[src/rtl/i2c_bus_arbiter.sv]
// i2c_bus_arbiter: round-robin arbiter and single-byte transaction sequencer
// sharing one I2C master among NUM_REQ requesters.
// Optional build macro I2C_ARB_TIMEOUT_EN adds a WAIT_DONE watchdog
// (TIMEOUT cycles); without it, timeout stays 0 and the arbiter waits forever.
module i2c_bus_arbiter #(
    parameter int unsigned NUM_REQ = 4,
    parameter int unsigned TIMEOUT = 65535
) (
    input  logic                 clk,
    input  logic                 reset,
    input  logic [NUM_REQ-1:0]   req,
    input  logic [7*NUM_REQ-1:0] req_addr,
    input  logic [NUM_REQ-1:0]   req_rw,
    input  logic [8*NUM_REQ-1:0] req_wdata,
    output logic [NUM_REQ-1:0]   gnt,
    output logic [NUM_REQ-1:0]   done,
    output logic [7:0]           rdata,
    output logic                 nack,
    output logic                 timeout,
    output logic                 m_start,
    output logic [6:0]           m_addr,
    output logic                 m_rw,
    output logic [7:0]           m_wdata,
    input  logic                 m_busy,
    input  logic                 m_done,
    input  logic [7:0]           m_rdata,
    input  logic                 m_nack
);

    localparam int unsigned PW = $clog2(NUM_REQ);

    typedef enum logic [1:0] {
        IDLE,
        ISSUE,
        WAIT_DONE,
        COMPLETE
    } state_t;

    state_t              state;
    state_t              state_next;
    logic [PW-1:0]       ptr;
    logic [PW-1:0]       sel;
    logic                sel_valid;
    logic [NUM_REQ-1:0]  ptr_onehot;
    logic                wd_expired;

    // Round-robin search: first pending request after the last granted one, with wrap
    always_comb begin : sel_search
        logic [PW-1:0] idx_p;
        sel       = '0;
        sel_valid = 1'b0;
        idx_p     = '0;
        for (int unsigned i = 1; i <= NUM_REQ; i++) begin
            idx_p = PW'((32'(ptr) + i) % NUM_REQ);
            if (!sel_valid && req[idx_p]) begin
                sel       = idx_p;
                sel_valid = 1'b1;
            end
        end
    end

    // One-hot decode of the currently granted requester
    always_comb begin
        ptr_onehot      = '0;
        ptr_onehot[ptr] = 1'b1;
    end

`ifdef I2C_ARB_TIMEOUT_EN
    logic [15:0] wd_cnt;

    // Watchdog: cleared while issuing, counts every cycle spent in WAIT_DONE
    always_ff @(posedge clk or posedge reset) begin
        if (reset) begin
            wd_cnt <= '0;
        end else if (state == ISSUE) begin
            wd_cnt <= '0;
        end else if (state == WAIT_DONE) begin
            wd_cnt <= wd_cnt + 16'd1;
        end
    end

    // Expiry on the TIMEOUT-th cycle in WAIT_DONE
    always_comb begin
        wd_expired = (state == WAIT_DONE) && (wd_cnt == 16'(TIMEOUT - 1));
    end
`else
    // No watchdog: WAIT_DONE only leaves on m_done
    always_comb begin
        wd_expired = 1'b0;
    end
`endif

    // State register
    always_ff @(posedge clk or posedge reset) begin
        if (reset) begin
            state <= IDLE;
        end else begin
            state <= state_next;
        end
    end

    // Next-state logic plus grant/start/done strobes derived from state
    always_comb begin
        state_next = state;
        gnt        = '0;
        done       = '0;
        m_start    = 1'b0;
        case (state)
            IDLE: begin
                if (sel_valid) begin
                    state_next = ISSUE;
                end
            end
            ISSUE: begin
                gnt = ptr_onehot;
                if (!m_busy) begin
                    m_start    = 1'b1;
                    state_next = WAIT_DONE;
                end
            end
            WAIT_DONE: begin
                gnt = ptr_onehot;
                if (m_done || wd_expired) begin
                    state_next = COMPLETE;
                end
            end
            COMPLETE: begin
                gnt        = ptr_onehot;
                done       = ptr_onehot;
                state_next = IDLE;
            end
            default: begin
                state_next = IDLE;
            end
        endcase
    end

    // Datapath: latch the winner's transaction on grant, capture results on completion
    always_ff @(posedge clk or posedge reset) begin
        if (reset) begin
            ptr     <= PW'(NUM_REQ - 1);
            m_addr  <= '0;
            m_rw    <= 1'b0;
            m_wdata <= '0;
            rdata   <= '0;
            nack    <= 1'b0;
            timeout <= 1'b0;
        end else begin
            if (state == IDLE && sel_valid) begin
                ptr     <= sel;
                m_addr  <= req_addr[7*32'(sel) +: 7];
                m_rw    <= req_rw[sel];
                m_wdata <= req_wdata[8*32'(sel) +: 8];
            end
            if (state == WAIT_DONE) begin
                if (m_done) begin
                    rdata   <= m_rw ? m_rdata : '0;
                    nack    <= m_nack;
                    timeout <= 1'b0;
                end else if (wd_expired) begin
                    rdata   <= '0;
                    nack    <= 1'b1;
                    timeout <= 1'b1;
                end
            end
        end
    end

endmodule

[config.mk]
export PLATFORM = asap7
export DESIGN_NAME = i2c_bus_arbiter
export DESIGN_NICKNAME = d
export VERILOG_FILES = /design/src/rtl/i2c_bus_arbiter.sv
export SDC_FILE = /design/constraint.sdc
export NUM_CORES = 1
export LEC_CHECK = 0
export ABC_AREA = 1
export BUFFER_PORTS_ARGS = -buffer_cell BUFx4_ASAP7_75t_R
export CAP_MARGIN = 25
export CORE_UTILIZATION = 45
export CORNER = WC
export CTS_BUF_LIST = BUFx16f_ASAP7_75t_R
export DETAILED_ROUTE_END_ITERATION = 10
export PLACE_DENSITY = 0.74
export SLEW_MARGIN = 20
export SYNTH_ARGS = -nofsm -noshare
export SYNTH_HDL_FRONTEND = slang
export SYNTH_SLANG_ARGS = --single-unit
[constraint.sdc]
# times in ps, capacitances in fF
create_clock -name clk -period 1425 [get_ports clk]
set_input_delay 356.25 -clock clk [delete_from_list [all_inputs] [get_ports clk]]
set_output_delay 356.25 -clock clk [all_outputs]
set_load 1 [all_outputs]
==> results of run 1 <==
power by group:
part / internal (W) / total (W) / switching (W)
logic: 0.0000753 / 0.000181 / 0.000106
clock network: 0.0000193 / 0.0000278 / 0.00000846
registers: 0.0000335 / 0.0000379 / 0.00000434
area by class of cell:
cell class / instances / share of cell area (%)
multi-input combinational: 233 / 43.1
timing repair buffer: 120 / 22.1
sequential: 29 / 19.8
inverter: 70 / 5.80
tap: 70 / 3.67
clock buffer: 5 / 2.89
tie: 30 / 2.36
clock inverter: 3 / 0.315
state kept, by name (all words and copies together), names as in the netlist:
signal / count
m_wdata: 8
m_addr: 7
rdata: 8
state: 2
m_rw: 1
ptr: 2
nack: 1
how the worst max path moves through the flow:
stage,start,to,slack [ps],cells after the start
global placement,req[0],m_addr[1],484,13
finish,req[0],m_addr[0],529,13
global route,req[0],m_addr[0],500,13
floorplan,m_busy,m_start,668,2
CTS,req[0],m_addr[0],531,13
detailed placement,req[0],m_addr[0],473,13
per-layer routing:
layer | track usage, % | up-vias
M1 | - | 1351
M7 | 0 | -
M4 | 3.10 | 65
M5 | 3.49 | 0
M6 | 0 | 0
M3 | 16.3 | 199
M2 | 19.7 | 1739
synthesized netlist by cell type, drive strengths merged:
master	n	area, um2
NOR2	44	3.97
BUF	23	3.40
AO21	12	1.05
NOR3	1	0.160
XOR2	1	0.160
AND2	4	0.408
NAND2	40	4.02
OR2	1	0.0875
DFFASRHQN	29	11.0
OR3	2	0.175
INV	70	3.21
XNOR2	1	0.160
TIELO	1	0.0437
AND3	36	3.15
OAI21	21	2.45
AOI21	70	8.16
TIEHI	1	0.0437
worst reg2reg max path: stages (launching register included):
cell and delay, ps:
DFFASRHQNx1 81, BUFx2 84, INVx8 45, NOR2x1 35, NOR2x1 37, NOR2x1 33, NAND2x2 29, NOR2x2 23
NAND2x2 107, BUFx2 132, AOI21x1 43, NOR2x1 24, AOI21x1 21, AOI21x1 24
cell usage in the layout, fill, tap and decap left out, types with 2 or more instances in the layout:
| master | instances |
|---|---|
| NAND2x2 | 9 |
| NOR2x1 | 42 |
| AOI21x1 | 70 |
| NOR2x2 | 2 |
| AND2x2 | 3 |
| AND3x1 | 36 |
| TIEHIx1 | 29 |
| BUFx4 | 114 |
| INVx2 | 5 |
| DFFASRHQNx1 | 29 |
| BUFx16f | 5 |
| OAI21x1 | 21 |
| INVx1 | 66 |
| OR3x1 | 2 |
| NAND2x1 | 31 |
| BUFx2 | 4 |
| AO21x1 | 12 |
metrics by stage:
stage	instance area (um2)	util, %	hold slack, ps	std cells
after floorplan	42.9	-	104	385
after global placement	53.5	59.2	102	550
after detailed placement	53.5	59.2	102	550
after CTS	55.2	61.1	103	558
after global routing	55.6	61.5	106	560
final	55.6	61.5	102	560
logic make-up after synthesis:
family | share of synthesized area, %
buffers and inverters | 15.9
AO/OA/AOI/OAI | 28.0
AND/OR/NAND/NOR | 28.7
other | 0.210
XOR/XNOR | 0.770
flip-flops | 26.4
==> flow_metrics.tcl, run 1 <==
set metrics [dict create \
    clk_latency_ps 54 \
    avgSynthCellArea_um2 0.117 \
    port_buffers 114 \
    yosysUniqueCellTypes 28 \
    routed_wl_um 927 \
    drive_gt1_share_pct 30.6 \
    crit_arrival_ps 914 \
    cp.required_ps 1443 \
    cts_tree "built" \
    p_total_w 0.000247 \
    max_cap_violations 0 \
    grtUsageTotal_pct 8.67 \
    yosys_register_bits 29 \
    seq_area_frac_synth_pct 26.4 \
    holdPathStages 3 \
    syn_inst 357 \
    setup_viol 0 \
    finalNetCount 570 \
    timing.rr.end "m_addr[0]" \
    globalplace.congestion 0.535 \
    fp.coreArea_um2 90.3 \
    io_pins 116 \
    grt_overflow_total 0 \
    cts_resized 0 \
    power_density_nw_per_um2 4450 \
    initial_utilization_pct 46.1 \
    wl_m2_um 351 \
    grt_pass1_vias 3336 \
    firstDrtPassIters 4 \
    tightestPinTransition_ps 238 \
    worst-path-buf-inv 3 \
    critPathMaxStageDelay_ps 124 \
    status "complete, no violations" \
    clock_path_buffers 2 \
    regToRegSetupSlack_ps 672 \
    drt_iter0_drc 48 \
    die_x_um 11.6 \
    grt_max_degree 36 \
    vias 3354 \
    ff_latch_area_um2 11.0 \
    cts_buffers 5 \
    start_kind "input port" \
    route.detailed.drc 0 \
    hold_viol 0 \
    root_buffer "BUFx16f" \
    slew_viol_final 0 \
    fin_tns_setup_ps 0 \
    hold_path.class "register to register" \
    path_delay_family "simple AND/OR/NAND/NOR gates" \
    path_cells "BUFx4, INVx1, NAND2x1, NAND2x1, NAND2x1, NAND2x2, NOR2x2, NAND2x2, BUFx2, AOI21x1, NOR2x1, AOI21x1, AOI21x1" \
    htreeDepth 2 \
    wl_m4_um 87 \
    slowest_stage "BUFx2" \
    criticalPathCategory "input port to register" \
    max_freq_ghz 1.12 \
    critical_path.max_fanout 31 \
    die-area_um2 135 \
    finalCriticalPeriod_ps 896 \
    die_h_um 11.6 \
    area_growth_pct 33.5 \
    wl_m3_um 421 \
    rows 35 \
    post-route-period-util_pct 62.9 \
    place_ws_ps 473 \
    reg2regPathDepth 13 \
    synth_warnings 1 \
    vdd_ir_drop_max_v 0.00137 \
    power.leakage_nw 589 \
    cts_sinks 29 \
    post_drt_wl_per_cell_um 1.66 \
    maxUsedRoutingLayer "M5" \
    syn_area_um2 41.6 \
    maxSlewHeadroom_pct 25.6 \
    hpwl_um 756 \
    ant_nets 0 \
    rsz0062_at_grt "no" \
    antenna_cells 0 \
    min_to "m_wdata[1]" \
    hold_start "m_wdata[1]" \
    cts_hold_buf 0 \
    r2r-start "ptr[0]" \
    final.setup_skew_ps 2.52 \
    setup_slack_ps 529 \
    end_kind "register" \
    clk_pin_slew_ps 13 \
    nFillCells 521 \
    multiInputGateArea_um2 24.0 \
    routed_via_density 5.99 \
    postCtsSetupBuffers 0 \
    grt_pass1_wl_um 1540 \
]
Power figures use the tool's default switching activity.
==> run 2: changes to the inputs <==
==> constraint.sdc (replaced) <==
# times in ps, capacitances in fF
create_clock -name clk -period 859 [get_ports clk]
set_input_delay 214.75 -clock clk [delete_from_list [all_inputs] [get_ports clk]]
set_output_delay 214.75 -clock clk [all_outputs]
set_load 1 [all_outputs]
==> run 2 against run 1 <==
Clock skew shrank 0.22 ps. Core utilization increased by 0.15 points. Design area increased by 0.24%. Non-clock buffer count up 2. Combinational power increased by 63%. Critical endpoint is now m_wdata[7]. Largest cell class unchanged.
==> flow_metrics.tcl, run 2 (synthesis gave the netlist of run 1 again) <==
set metrics [dict create \
    status "complete, no violations" \
    finalCriticalPeriod_ps 687 \
    cts_tree "built" \
    nFillCells 518 \
    power_density_nw_per_um2 7280 \
    root_buffer "BUFx16f" \
    grt_overflow_total 0 \
    firstDrtPassIters 2 \
    mostFrequentLayoutCells "BUFx4, AOI21x1, INVx1" \
    clk_pin_slew_ps 13 \
    finalNetCount 572 \
    utilization_pct 61.7 \
    crit_arrival_ps 706 \
    rsz0062_at_grt "no" \
    hold_viol 0 \
    critPathMaxStageDelay_ps 146 \
    grt_pass1_wl_um 1560 \
    route.detailed.drc 0 \
    cp.required_ps 878 \
    clock_path_buffers 2 \
    setup_viol 0 \
    power.internal_w 0.000209 \
    post_drt_wl_per_cell_um 1.66 \
    path_cells "BUFx2, XOR2x2, OAI21x1, NAND2x1, OAI21x1, NAND2x2, BUFx2, AOI21x1, NOR2x1, AOI21x1, AOI21x1" \
    drive_gt1_share_pct 30.7 \
    ff_latch_area_um2 11.0 \
    multiInputGateArea_um2 24.0 \
    initial_utilization_pct 46.1 \
    grt_max_degree 30 \
    rows 35 \
    layout_commonest_cell "BUFx4" \
    path_delay_family "buffers and inverters" \
    cts_buffers 5 \
    worst-path-buf-inv 2 \
    switching_power_w 0.000196 \
    largestRegisters "m_wdata x8, rdata x8, m_addr x7" \
    post-route-period-util_pct 80.0 \
    hold_path.class "register to register" \
    cts_hold_buf 0 \
    routed_wl_um 931 \
    slew_viol_final 0 \
    power.leakage_nw 592 \
    max_cap_violations 0 \
    p_seq_share_pct 16.0 \
    htreeDepth 2 \
    p_total_w 0.000405 \
    slowest_stage "DFFASRHQNx1" \
    cts_sinks 29 \
    grtUsageTotal_pct 8.79 \
    critical_path.max_fanout 19 \
    max_freq_ghz 1.46 \
    switching_share_pct 48.3 \
    vias 3316 \
    io_pins 116 \
    fp.coreArea_um2 90.3 \
    globalplace.congestion 0.531 \
    start_kind "register" \
    ant_nets 0 \
    grt_pass1_vias 3375 \
    clkPwrFrac_pct 11.3 \
    postCtsSetupBuffers 0 \
    die_x_um 11.6 \
    vdd_ir_drop_max_v 0.00262 \
    hpwl_um 771 \
    criticalPathCategory "register to register" \
    fin_tns_setup_ps 0 \
    area_growth_pct 33.8 \
    clk_latency_ps 54 \
    maxSlewHeadroom_pct 36.8 \
    end_kind "register" \
    antenna_cells 0 \
    die_h_um 11.6 \
    routed_via_density 5.90 \
    port_buffers 114 \
    final.setup_skew_ps 2.30 \
    cts_resized 0 \
    tightestPinTransition_ps 202 \
    pwr-share-comb_pct 72.7 \
    die-area_um2 135 \
    drt_iter0_drc 64 \
    path_common_cell "AOI21x1" \
]
run 2: power groups by stage:
stage / combinational, W / sequential [W] / clock, W
2_1_floorplan: 0.000269 / 0.0000614 / 0
3_3_place_gp: 0.000293 / 0.0000649 / 0
3_5_place_dp: 0.000297 / 0.0000652 / 0
4_1_cts: 0.000297 / 0.0000647 / 0.0000462
5_1_grt: 0.000313 / 0.0000657 / 0.0000477
6_report: 0.000295 / 0.0000648 / 0.0000459
run 2: worst paths after layout:
kind / startpoint / to / slack (ps) / cells after the start
hold / removal: m_wdata[7] / m_wdata[7] / 102 / 3
hold reg to reg: m_wdata[7] / m_wdata[7] / 102 / 3
setup / recovery: ptr[0] / m_wdata[7] / 172 / 11
setup reg to reg: ptr[0] / m_wdata[7] / 172 / 11
min in group asynchronous: reset / m_wdata[5] / 225 / 2
max in group asynchronous: reset / ptr[1] / 539 / 2
run 2: per-stage QoR:
| stage | std cells | area (um2) | setup slack, ps | hold slack (ps) |
|---|---|---|---|---|
| 4_1_cts | 562 | 55.7 | 177 | 103 |
| 5_1_grt | 562 | 55.7 | 149 | 105 |
| 3_3_place_gp | 554 | 53.9 | 146 | 102 |
| 6_report | 562 | 55.7 | 172 | 102 |
| 2_1_floorplan | 385 | 42.9 | 283 | 104 |
| 3_5_place_dp | 554 | 53.9 | 140 | 102 |
run 2: final cells by class:
class | count | share of cell area (%)
clock buffer | 5 | 2.88
clock inverter | 3 | 0.314
inverter | 70 | 5.78
multi-input combinational | 233 | 43.0
sequential | 29 | 19.7
tap | 70 | 3.66
tie | 30 | 2.36
timing repair buffer | 122 | 22.3
run 2: worst register-to-register path: cells and delay by family, from the launching register on:
family | cells | stage delay (ps)
and+or+nand+nor | 3 | 125
AOI/OAI and AO/OA | 5 | 126
DFF | 1 | 146
xor gates and xnor gates | 1 | 77
buffers and inverters | 2 | 178
run 2: layer usage:
layer	routed length, um	GRT usage (%)	share of wire, %
M3	420	16.0	45
M2	335	20.5	36
M7	0	0	0
M5	69	3.49	7.4
M6	0	0	0
M4	106	3.25	11
